File: src/rtl/mem_bus_router.sv
// Registered CPU bus router: decodes the address into NSLAVE regions, issues one strobe per transaction
// and returns read data/status. Define BUS_TIMEOUT_EN to abort stalled slaves with an m_err completion.
module mem_bus_router #(
    parameter int                       NSLAVE       = 4,
    parameter int                       ADDR_W       = 16,
    parameter int                       DATA_W       = 16,
    parameter logic [NSLAVE*ADDR_W-1:0] REGION_BASE  = {16'h4c00, 16'h1000, 16'h0001, 16'h0000},
    parameter logic [NSLAVE*ADDR_W-1:0] REGION_LIMIT = {16'hffff, 16'h4bff, 16'h0002, 16'h0000},
    parameter int                       DEFAULT_SLV  = 3,
    parameter int                       TIMEOUT      = 255
) (
    input  logic                     clk,
    input  logic                     rst_n,
    input  logic [ADDR_W-1:0]        m_addr,
    input  logic [DATA_W-1:0]        m_wdata,
    input  logic                     m_rd,
    input  logic                     m_wr,
    input  logic                     m_instr,
    output logic [DATA_W-1:0]        m_rdata,
    output logic                     m_busy,
    output logic                     m_ready,
    output logic                     m_err,
    output logic [ADDR_W-1:0]        s_addr,
    output logic [DATA_W-1:0]        s_wdata,
    output logic [NSLAVE-1:0]        s_rd,
    output logic [NSLAVE-1:0]        s_wr,
    input  logic [NSLAVE*DATA_W-1:0] s_rdata,
    input  logic [NSLAVE-1:0]        s_ready
);
    localparam int SEL_W = (NSLAVE > 1) ? $clog2(NSLAVE) : 1;

    typedef enum logic [2:0] {S_IDLE, S_REQ, S_WAIT, S_DONE, S_HOLD} state_t;

    state_t            state_q, state_d;
    logic [SEL_W-1:0]  sel_q, sel_d;
    logic              is_wr_q, is_wr_d;
    logic [ADDR_W-1:0] s_addr_q, s_addr_d;
    logic [DATA_W-1:0] s_wdata_q, s_wdata_d;
    logic [NSLAVE-1:0] s_rd_q, s_rd_d;
    logic [NSLAVE-1:0] s_wr_q, s_wr_d;
    logic [DATA_W-1:0] m_rdata_q, m_rdata_d;
    logic              m_ready_q, m_ready_d;
    logic              m_busy_q, m_busy_d;
`ifdef BUS_TIMEOUT_EN
    logic [7:0]        cnt_q, cnt_d;
    logic              m_err_q, m_err_d;
`endif

    logic [SEL_W-1:0]  dec_sel;
    logic [ADDR_W-1:0] dec_base;
    logic              sel_ready;
    logic [DATA_W-1:0] sel_rdata;

    // Descending scan so the lowest matching index is the one left standing.
    always_comb begin
        dec_sel = SEL_W'(DEFAULT_SLV);
        if (!m_instr) begin
            for (int i = NSLAVE - 1; i >= 0; i--) begin
                if (m_addr >= REGION_BASE[i*ADDR_W +: ADDR_W] &&
                    m_addr <= REGION_LIMIT[i*ADDR_W +: ADDR_W])
                    dec_sel = SEL_W'(i);
            end
        end
        dec_base = REGION_BASE[int'(dec_sel)*ADDR_W +: ADDR_W];
    end

    assign sel_ready = s_ready[sel_q];
    assign sel_rdata = s_rdata[int'(sel_q)*DATA_W +: DATA_W];

    always_comb begin
        state_d   = state_q;
        sel_d     = sel_q;
        is_wr_d   = is_wr_q;
        s_addr_d  = s_addr_q;
        s_wdata_d = s_wdata_q;
        s_rd_d    = '0;
        s_wr_d    = '0;
        m_rdata_d = m_rdata_q;
`ifdef BUS_TIMEOUT_EN
        cnt_d     = cnt_q;
        m_err_d   = 1'b0;
`endif
        case (state_q)
            S_IDLE: begin
                if (m_rd || m_wr) begin
                    sel_d     = dec_sel;
                    is_wr_d   = m_wr;
                    s_addr_d  = m_addr - dec_base;
                    s_wdata_d = m_wdata;
                    if (m_wr) s_wr_d[dec_sel] = 1'b1;
                    else      s_rd_d[dec_sel] = 1'b1;
                    state_d   = S_REQ;
                end
            end
            S_REQ, S_WAIT: begin
                if (sel_ready) begin
                    m_rdata_d = is_wr_q ? '0 : sel_rdata;
                    state_d   = S_DONE;
                end else begin
                    state_d = S_WAIT;
`ifdef BUS_TIMEOUT_EN
                    if (state_q == S_REQ) begin
                        cnt_d = '0;
                    end else if (cnt_q == 8'(TIMEOUT - 1)) begin
                        m_err_d   = 1'b1;
                        m_rdata_d = '0;
                        state_d   = S_DONE;
                    end else begin
                        cnt_d = cnt_q + 8'd1;
                    end
`endif
                end
            end
            S_DONE: state_d = S_HOLD;
            // A level request stays asserted past completion; wait for it to drop before re-arming.
            S_HOLD: if (!m_rd && !m_wr) state_d = S_IDLE;
            default: state_d = S_IDLE;
        endcase
        m_busy_d  = (state_d == S_REQ) || (state_d == S_WAIT);
        m_ready_d = (state_d == S_DONE);
    end

    always_ff @(posedge clk or negedge rst_n) begin
        if (!rst_n) begin
            state_q   <= S_IDLE;
            sel_q     <= '0;
            is_wr_q   <= 1'b0;
            s_addr_q  <= '0;
            s_wdata_q <= '0;
            s_rd_q    <= '0;
            s_wr_q    <= '0;
            m_rdata_q <= '0;
            m_ready_q <= 1'b0;
            m_busy_q  <= 1'b0;
`ifdef BUS_TIMEOUT_EN
            cnt_q     <= '0;
            m_err_q   <= 1'b0;
`endif
        end else begin
            state_q   <= state_d;
            sel_q     <= sel_d;
            is_wr_q   <= is_wr_d;
            s_addr_q  <= s_addr_d;
            s_wdata_q <= s_wdata_d;
            s_rd_q    <= s_rd_d;
            s_wr_q    <= s_wr_d;
            m_rdata_q <= m_rdata_d;
            m_ready_q <= m_ready_d;
            m_busy_q  <= m_busy_d;
`ifdef BUS_TIMEOUT_EN
            cnt_q     <= cnt_d;
            m_err_q   <= m_err_d;
`endif
        end
    end

    assign m_rdata = m_rdata_q;
    assign m_busy  = m_busy_q;
    assign m_ready = m_ready_q;
    assign s_addr  = s_addr_q;
    assign s_wdata = s_wdata_q;
    assign s_rd    = s_rd_q;
    assign s_wr    = s_wr_q;
`ifdef BUS_TIMEOUT_EN
    assign m_err   = m_err_q;
`else
    assign m_err   = 1'b0;
`endif

endmodule
File: config.mk
export PLATFORM = asap7
export DESIGN_NAME = mem_bus_router
export DESIGN_NICKNAME = d
export VERILOG_FILES = /design/src/rtl/mem_bus_router.sv
export SDC_FILE = /design/constraint.sdc
export NUM_CORES = 1
export LEC_CHECK = 0
export ABC_AREA = 1
export ABC_CLOCK_PERIOD_IN_PS = 420
export BUFFER_PORTS_ARGS = -buffer_cell BUFx4_ASAP7_75t_R
export CORE_MARGIN = 0.75
export CORE_UTILIZATION = 55
export CORNER = BC
export DETAILED_ROUTE_END_ITERATION = 12
export PLACE_DENSITY = 0.94
export SLEW_MARGIN = 30
export SYNTH_ARGS = -nofsm -noshare
export SYNTH_HDL_FRONTEND = slang
export SYNTH_SLANG_ARGS = --single-unit
File: constraint.sdc
# times in ps, capacitances in fF
create_clock -name clk -period 420 [get_ports clk]
set_clock_uncertainty 10 [all_clocks]
set_input_delay 0 -clock clk [delete_from_list [all_inputs] [get_ports clk]]
set_output_delay 0 -clock clk [all_outputs]
set_load 1 [all_outputs]
==> results_dict.tcl, run 1 <==
set metrics [dict create \
    crit_type "reg -> reg" \
    power_density_nw_per_um2 16870 \
    setup_violations 0 \
    cpMostUsedCell "BUFx2" \
    hold_path_class "in -> reg" \
    swShare 0.3963 \
    portBuffers 162 \
    ys_seq_area_frac 0.4290 \
    layout_common_cells "BUFx2 (231), BUFx4 (162), INVx1 (91)" \
    slowest_stage "BUFx3" \
    r2r_start "sel_q[0]" \
    path_cells "BUFx3 > AO21x1 > BUFx2 > AO21x1 > AND2x2 > INVx3 > OR4x1 > BUFx2 > OAI21x1 > BUFx2" \
    ys_warn_count 1 \
    die_x_um 11.64 \
    synth_area_um2 56.56 \
    worstReg2RegEnd "m_rdata[3]" \
    seq_area_um2 24.26 \
    leakage_uw 0.04919 \
    post_cts_resized 0 \
    drt_wl_total_mm 2.144 \
    tightest_slew_ps 166.4 \
    maxSlewViolCount 0 \
    grt_pass1_wl_mm 2.697 \
    gp_congestion 0.5513 \
    htreeDepth 3 \
    syn_inst 440 \
    multi_input_area_um2 25.63 \
    wl_per_cell_um 2.245 \
    fillers 250 \
    clock.fmax_ghz 2.968 \
    io_pins 164 \
    avgSynthCellArea_um2 0.1285 \
    drtIter0Drc 89 \
    period_share 0.8023 \
    period_minus_slack_ps 337.0 \
    r2r_setup_slack_ps 83 \
    slowest_delay_ps 58 \
    viasPerCell 6.662 \
    synthDistinctLibCells 34 \
    ir_drop_uv 6966 \
    overflow 0 \
    hpwl_mm 1.020 \
    p_int_uw 960.4 \
    drtAntennaViolNets 0 \
    drt-pass1-iter-count 4 \
    ys_ff_latch 64 \
    start_kind "flip-flop" \
    fin_util 0.9345 \
    worst_setup_path_end_kind "flip-flop" \
    grt_usage 0.1550 \
    grt_pass1_vias 5436 \
    cp.arrival_ps 362 \
    p_seq_frac 0.271 \
    crit_family "buffers and inverters" \
    timing.slew.headroom 0.4801 \
    initial_core_util 0.5606 \
    power_frac_clock 0.100 \
    cts_tree "built" \
    cts_hold_buf 150 \
    drc 0 \
    drive_gt1_frac 0.5142 \
    fp.dieH_um 11.64 \
    num_vias 6362 \
    power.switching_uw 630.4 \
    cp.depth 10 \
    grt_max_degree 65 \
    worstHoldPathCells 6 \
    cts_made_buffers 9 \
    min_from "m_wr" \
    critPathBufInv 5 \
    clk_pin_slew_ps 30 \
    antennaDiodeCount 0 \
    fin_setup_tns_ps 0 \
    rsz0062_at_grt "false" \
    p_comb_frac 0.630 \
    clk_latency_ps 47 \
    reg2reg_depth 10 \
    rows 37 \
    hold_path_end "s_rd[3]" \
    cts_max_path_buffers 2 \
    cts.sinks 64 \
    root_buffer "BUFx2" \
    cp_data_required_time_ps 445 \
    status "completed" \
    core_area_um2 100.9 \
    cap_violations 0 \
    final_common_cell "BUFx2" \
    hold_viol 0 \
    postCtsSetupBuffers 0 \
    dieArea_um2 135.5 \
    syn_to_final_growth_pct 66.69 \
    crit_fanout 50 \
    nets 981 \
]
layer usage:
metal / up-vias / global-route usage / wire [um]
M2: 3261 / 0.3269 / 568
M1: 2201 / - / -
M6: 2 / 0 / 1
M4: 105 / 0.03993 / 340
M3: 791 / 0.3458 / 1150
M5: 2 / 0.04020 / 79
M7: - / 0 / 3
cell families after synthesis:
logic type             after synthesis  synth area share
AO/OA/AOI/OAI                      126            0.2343
buffers and inverters              122            0.1165
other                                2          0.001547
XOR/XNOR                             2          0.005929
AND/OR/NAND/NOR                    124            0.2127
flip-flops                          64            0.4290
power by group through the flow:
stage / sequential [uW] / clock (uW) / combinational, uW
after floorplan: 416 / 0 / 552
after global placement: 426 / 0 / 745
after detailed placement: 428 / 0 / 756
after CTS: 422 / 153 / 899
after global routing: 434 / 163 / 1030
final: 431 / 159 / 1000
stage by stage:
step	setup slack, ps	instances	hold slack, ps	area [um2]	power [uW]
2_1_floorplan	186.0	503	-26.90	59.31	968.5
3_3_place_gp	133.8	716	10.26	76.06	1171
3_5_place_dp	129.0	716	10.61	76.06	1184
4_1_cts	101.4	882	-29.62	88.46	1474
5_1_grt	75.90	955	1.693	94.27	1626
6_report	83.02	955	3.035	94.27	1591
cell type report:
class | instances | share of cell area
Clock buffer | 12 | 0.01206
Timing Repair Buffer | 388 | 0.3559
Tap cell | 74 | 0.02289
Sequential cell | 64 | 0.2573
Multi-Input combinational cell | 252 | 0.2719
Tie cell | 65 | 0.03016
Inverter | 96 | 0.04640
Clock inverter | 4 | 0.003402
synthesized netlist by cell type:
cell type    number  area (um2)
OA22x2            1      0.1458
AOI21x1          23       2.683
OA21x2            5      0.5103
OAI22x1           1      0.1458
INVx3             1     0.07290
AOI22x1           1      0.1458
NAND2x1          34       2.974
OR2x2             1     0.08748
INVx1            91       3.980
AND4x2            1      0.1166
NOR2x2            4      0.5832
INVx8             1      0.1458
BUFx2            18       1.312
TIEHIx1           1     0.04374
OAI21x1          25       2.916
BUFx3             3      0.2624
AND2x2            9      0.7873
TIELOx1           1     0.04374
BUFx4f            3      0.3499
NAND2x2           4      0.5832
NOR2x1           42       3.674
DFFASRHQNx1      64       24.26
INVx2             3      0.1750
AND3x1            6      0.5249
XOR2x2            1      0.1604
OA211x2          17       1.983
AO21x1           51       4.461
XOR2x1            1      0.1750
AND4x1            1      0.1021
OR4x1            16       1.633
BUFx6f            2      0.2916
NAND3x1           3      0.4811
AO22x1            2      0.2624
NOR3x1            3      0.4811
sequential cells by signal, indices dropped and copies added, names as in the netlist:
name,count
s_rd,4
sel_q,2
s_wr,4
s_wdata,16
is_wr_q,1
m_busy,1
s_addr,16
m_ready,1
state_q,3
m_rdata,16
worst reg2reg max path, stage by stage, from the launching register on:
cell         delay [ps]
DFFASRHQNx1          52
BUFx3                58
AO21x1               25
BUFx2                13
AO21x1               15
AND2x2               44
INVx3                32
OR4x1                38
BUFx2                16
OAI21x1               5
BUFx2                16
worst max-delay path by stage:
stage | from | to | slack, ps
after global routing | sel_q[0] | m_rdata[3] | 76
after global placement | sel_q[0] | m_rdata[4] | 134
after detailed placement | sel_q[0] | m_rdata[2] | 129
final | sel_q[0] | m_rdata[3] | 83
after CTS | sel_q[0] | m_rdata[4] | 101
after floorplan | sel_q[0] | m_rdata[5] | 186
Power figures use the tool's default switching activity.
==> run 2, diff against run 1 <==
ABC_CLOCK_PERIOD_IN_PS = 340   (was 420)
CORE_UTILIZATION = 51   (was 55)
PLACE_DENSITY = 0.89   (was 0.94)
clock period = 340 ps   (was 420 ps; I/O delays follow)
==> run 2 against run 1 <==
Die area up 6.8%. Combinational power up 22%. Critical endpoint is now m_rdata[13]. Via count down 5.8%. Sequential power up 23%. Clock power up 26%. Sequential cell count unchanged. First-iteration DRC count up 44%. Worst hold slack better by 2.5 ps. Wire length down 10%. Sequential share of layout area down 0.099 points.
==> results_dict.tcl, run 2 (synthesis results as in run 1) <==
set metrics [dict create \
    dp_slack_ps 95.16 \
    status "completed" \
    initial_core_util 0.5262 \
    hpwl_mm 1.003 \
    final.setup.worst_slack_ps 66.01 \
    drive_gt1_frac 0.5153 \
    grt_pass1_vias 5365 \
    hold_path_class "in -> reg" \
    grt_max_degree 65 \
    cp.arrival_ps 297 \
    nets 983 \
    drc 0 \
    htreeDepth 3 \
    syn_to_final_growth_pct 67.34 \
    fin_util 0.8805 \
    wl_m3_mm 1.040 \
    wl_m4_um 272 \
    dieArea_um2 144.7 \
    clk_latency_ps 47 \
    clock.fmax_ghz 3.650 \
    worst_setup_path_end_kind "flip-flop" \
    rows 38 \
    power_density_nw_per_um2 20630 \
    maxSlewViolCount 0 \
    clk_pin_slew_ps 29 \
    use_m3 0.2922 \
    gp_congestion 0.5079 \
    cts_max_path_buffers 2 \
    num_vias 5994 \
    gr-usage-m4 0.04130 \
    drt_wl_total_mm 1.925 \
    leakage_uw 0.04947 \
    period_share 0.8058 \
    fp.dieH_um 12.03 \
    drt-pass1-iter-count 4 \
    grtUsagem2 0.2776 \
    placed_area_um2 76.27 \
    setup_violations 0 \
    crit_fanout 50 \
    wl_per_cell_um 2.007 \
    ir_drop_uv 10530 \
    cp_data_required_time_ps 363 \
    timing.slew.headroom 0.5874 \
    period_minus_slack_ps 274.0 \
    final_common_cell "BUFx2" \
    io_pins 164 \
    cts.sinks 64 \
    start_kind "flip-flop" \
    layout_common_cells "BUFx2 (231), BUFx4 (162), INVx1 (91)" \
    crit_type "reg -> reg" \
    antennaDiodeCount 0 \
    cts_made_buffers 9 \
    viasPerCell 6.250 \
    core_area_um2 107.5 \
    final_area_um2 94.64 \
    top_usage_layer "M3" \
    root_buffer "BUFx2" \
    cts_tree "built" \
    cap_violations 0 \
    grt_pass1_wl_mm 2.526 \
    portBuffers 162 \
    rsz0062_at_grt "false" \
    drtAntennaViolNets 0 \
    die_x_um 12.03 \
    tightest_slew_ps 132.0 \
    stdcell_count 959 \
    grt_usage 0.1339 \
    m2_length_um 537 \
    drtIter0Drc 128 \
    dp_cells 719 \
    hold_viol 0 \
    postCtsSetupBuffers 0 \
    fin_setup_tns_ps 0 \
    overflow 0 \
]
## run 2: cell count changes in the layout (fill, tap and decap cells not counted), sizes merged
cell | previous run | this run
BUF | 400 | 402
## run 2: repair_timing
item                                   4_1_cts  5_1_grt
endpoints found under the hold margin      125       57
resized for setup                            0        0
hold buffers                               150       72
## run 2: path summary, 6_finish.rpt
| check | from | end | slack, ps | cells after the start |
|---|---|---|---|---|
| max in group asynchronous | rst_n | state_q[2] | 229 | 8 |
| setup reg to reg | sel_q[0] | m_rdata[13] | 66 | 9 |
| hold reg to reg | m_rdata[10] | m_rdata[10] | 41 | 2 |
| min in group asynchronous | rst_n | m_rdata[2] | 9 | 6 |
| setup / recovery | sel_q[0] | m_rdata[13] | 66 | 9 |
| hold / removal | m_wdata[9] | s_wdata[9] | 6 | 6 |
## run 2: area by class of cell
class	count	area, um2
timing repair buffer	390	33.77
multi-input combinational	252	25.63
sequential	64	24.26
fill	375	12.85
inverter	96	4.374
tie	65	2.843
tap	76	2.216
clock buffer	12	1.239
clock inverter	4	0.3062
## run 2: per-layer routing
| metal | vias up | part of all wire |
|---|---|---|
| M1 | 2204 | - |
| M2 | 3106 | 0.28 |
| M3 | 598 | 0.54 |
| M4 | 86 | 0.14 |
| M5 | 0 | 0.039 |
| M6 | 0 | 0 |
| M7 | - | 0 |
## run 2: per-stage QoR
stage	power, uW	hold slack (ps)
6_report	1952	5.565
5_1_grt	2007	2.303
4_1_cts	1836	-28.70
3_5_place_dp	1464	10.47
3_3_place_gp	1448	10.25
2_1_floorplan	1196	-26.90
## run 2: worst max-delay path, cell delays in order (launching register included)
cell	delay [ps]
DFFASRHQNx1	52
BUFx3	57
AO21x1	21
AO21x1	15
AND2x2	18
INVx3	16
OR4x1	28
BUFx2	16
OAI21x1	5
BUFx2	15
## run 2: power breakdown
part / internal [uW] / switching [uW]
Combinational: 673 / 548
Clock: 88.0 / 113
Sequential: 435 / 95.6
Total: 1200 / 756
==> run 3, diff against run 2 <==
ABC_CLOCK_PERIOD_IN_PS = 225   (was 340)
CORE_UTILIZATION = 46   (was 51)
PLACE_DENSITY = 0.85   (was 0.89)
clock period = 225 ps   (was 340 ps; I/O delays follow)
==> run 3 against run 2 <==
Die area rose by 9.5%. Power rose by 53%. Wire length rose by 0.31%. Sequential power rose by 49%. Worst hold slack got worse by 4.7 ps. Highest routed layer unchanged. Combinational power rose by 51%. First-iteration DRC count fell by 37%. Global-route usage fell by 0.93 points. Critical path type is now in -> reg. Non-clock buffer count rose by 45.
==> results_dict.tcl, run 3 (synthesis results as in run 1) <==
set metrics [dict create \
    die_x_um 12.59 \
    period_minus_slack_ps 223.9 \
    hpwl_mm 1.028 \
    hold_viol 0 \
    nets 1028 \
    grt_max_degree 65 \
    portBuffers 162 \
    core_area_um2 119.6 \
    reg2reg_depth 7 \
    grt_usage 0.1246 \
    final_common_cell "BUFx2" \
    initial_core_util 0.4731 \
    worstReg2RegEnd "m_rdata[5]" \
    hold_path_class "in -> reg" \
    leakage_uw 0.05158 \
    cts_made_buffers 9 \
    cts_tree "built" \
    worst_setup_path_end_kind "flip-flop" \
    hold_slack_ps 0.8385 \
    wl_per_cell_um 1.916 \
    fillers 439 \
    seq_area_um2 24.26 \
    fp.dieH_um 12.59 \
    tightest_slew_ps 86.99 \
    hold_path_end "m_rdata[2]" \
    start_kind "input port" \
    cts_max_path_buffers 2 \
    clock.fmax_ghz 4.466 \
    fin_util 0.8266 \
    p_int_uw 1880 \
    drtAntennaViolNets 0 \
    syn_to_final_growth_pct 74.74 \
    viasPerCell 6.108 \
    drt_wl_total_mm 1.931 \
    timing.slew.headroom 0.7282 \
    rows 40 \
    io_pins 164 \
    slowest_stage "BUFx6f" \
    drive_gt1_frac 0.5388 \
    drt-pass1-iter-count 4 \
    path_cells "BUFx2 > BUFx4 > BUFx2 > NOR2x2 > NAND2x1 > NOR2x1 > NAND2x2 > AOI21x1 > BUFx6f > AOI21x1 > INVx2 > AOI21x1 > NAND2x1 > NAND3x1 > BUFx2 > NAND2x1 > BUFx2 > AOI21x1" \
    antennaDiodeCount 0 \
    clk_latency_ps 45 \
    grt_pass1_vias 5291 \
    r2r_setup_slack_ps 4 \
    worstHoldPathCells 6 \
    power.switching_uw 1115 \
    gp_congestion 0.5514 \
    ir_drop_uv 16350 \
    swShare 0.3723 \
    status "completed" \
    htreeDepth 3 \
    period_share 0.9953 \
    overflow 0 \
    multi_input_area_um2 25.63 \
    r2r_start "sel_q[0]" \
    p_comb_frac 0.614 \
    maxSlewViolCount 0 \
    dieArea_um2 158.5 \
    crit_fanout 8 \
    drc 0 \
    cp.arrival_ps 245 \
    drtIter0Drc 81 \
    cp_data_required_time_ps 246 \
    crit_type "in -> reg" \
    cap_violations 0 \
    slowest_delay_ps 23 \
    num_vias 6157 \
    setup_violations 0 \
    cts.sinks 64 \
    root_buffer "BUFx4" \
    clk_pin_slew_ps 15 \
    grt_pass1_wl_mm 2.584 \
    power_frac_clock 0.121 \
    p_seq_frac 0.265 \
    layout_common_cells "BUFx2 (260), BUFx4 (171), INVx1 (91)" \
    min_from "s_rdata[2]" \
    power_density_nw_per_um2 30310 \
]
## run 3: cell count changes in the layout (fill, tap and decap cells not counted)
cell and change:
INVx2 -1, BUFx6f +4, BUFx12 +1, BUFx3 +5, INVx3 -1, BUFx2 +29, BUFx4 +9, INVx4 -1
## run 3: routing by layer
| layer | routed length (um) | global-route usage | part of all wire |
|---|---|---|---|
| M2 | 590 | 0.2669 | 0.31 |
| M3 | 1041 | 0.2575 | 0.54 |
| M4 | 233 | 0.04392 | 0.12 |
| M5 | 65 | 0.04235 | 0.034 |
| M6 | 0 | 0 | 0 |
| M7 | 0 | 0 | 0 |
## run 3: worst max-delay path by stage
stage | from | endpoint | depth (start not counted)
CTS | m_addr[11] | s_addr[15] | 18
finish | m_addr[10] | s_addr[15] | 18
floorplan | sel_q[0] | m_rdata[5] | 11
detailed placement | m_addr[11] | s_addr[15] | 14
global route | m_addr[10] | s_addr[15] | 18
global placement | m_addr[12] | s_addr[15] | 14
## run 3: worst max-delay path, delay by kind of cell
kind | cells | cell delay, ps
simple gates | 7 | 80
buf+inv | 7 | 108
compound gates | 4 | 52
## run 3: layout make-up
cell class | instances | area share
Tie cell | 65 | 0.02877
Tap cell | 80 | 0.02361
Clock inverter | 1 | 0.0007377
Sequential cell | 64 | 0.2455
Timing Repair Buffer | 435 | 0.3786
Inverter | 96 | 0.04441
Clock buffer | 15 | 0.01903
Multi-Input combinational cell | 252 | 0.2594
## run 3: repair_timing
action	4_1_cts	5_1_grt
setup buffers	0	2
endpoints found under the hold margin	125	59
resized for setup	0	0
hold buffers	153	105
setup endpoints to repair	0	3
## run 3: per-stage QoR
| step | power, uW | TNS, ps | cell area [um2] | worst slack (ps) | instances |
|---|---|---|---|---|---|
| after detailed placement | 2246 | 0 | 77.24 | 6.261 | 730 |
| after global routing | 3082 | -1.130 | 98.82 | -1.130 | 1008 |
| final | 2995 | 0 | 98.82 | 1.067 | 1008 |
| after CTS | 2844 | 0 | 90.35 | 10.03 | 899 |
| after floorplan | 1816 | 0 | 59.41 | 0.8388 | 503 |
| after global placement | 2227 | 0 | 77.24 | 12.50 | 730 |
## run 3: power by group through the flow
stage	logic, uW	registers, uW	clock network, uW
floorplan	1040	777	0
global placement	1430	797	0
detailed placement	1450	800	0
CTS	1690	792	362
global route	1900	800	377
finish	1840	793	363
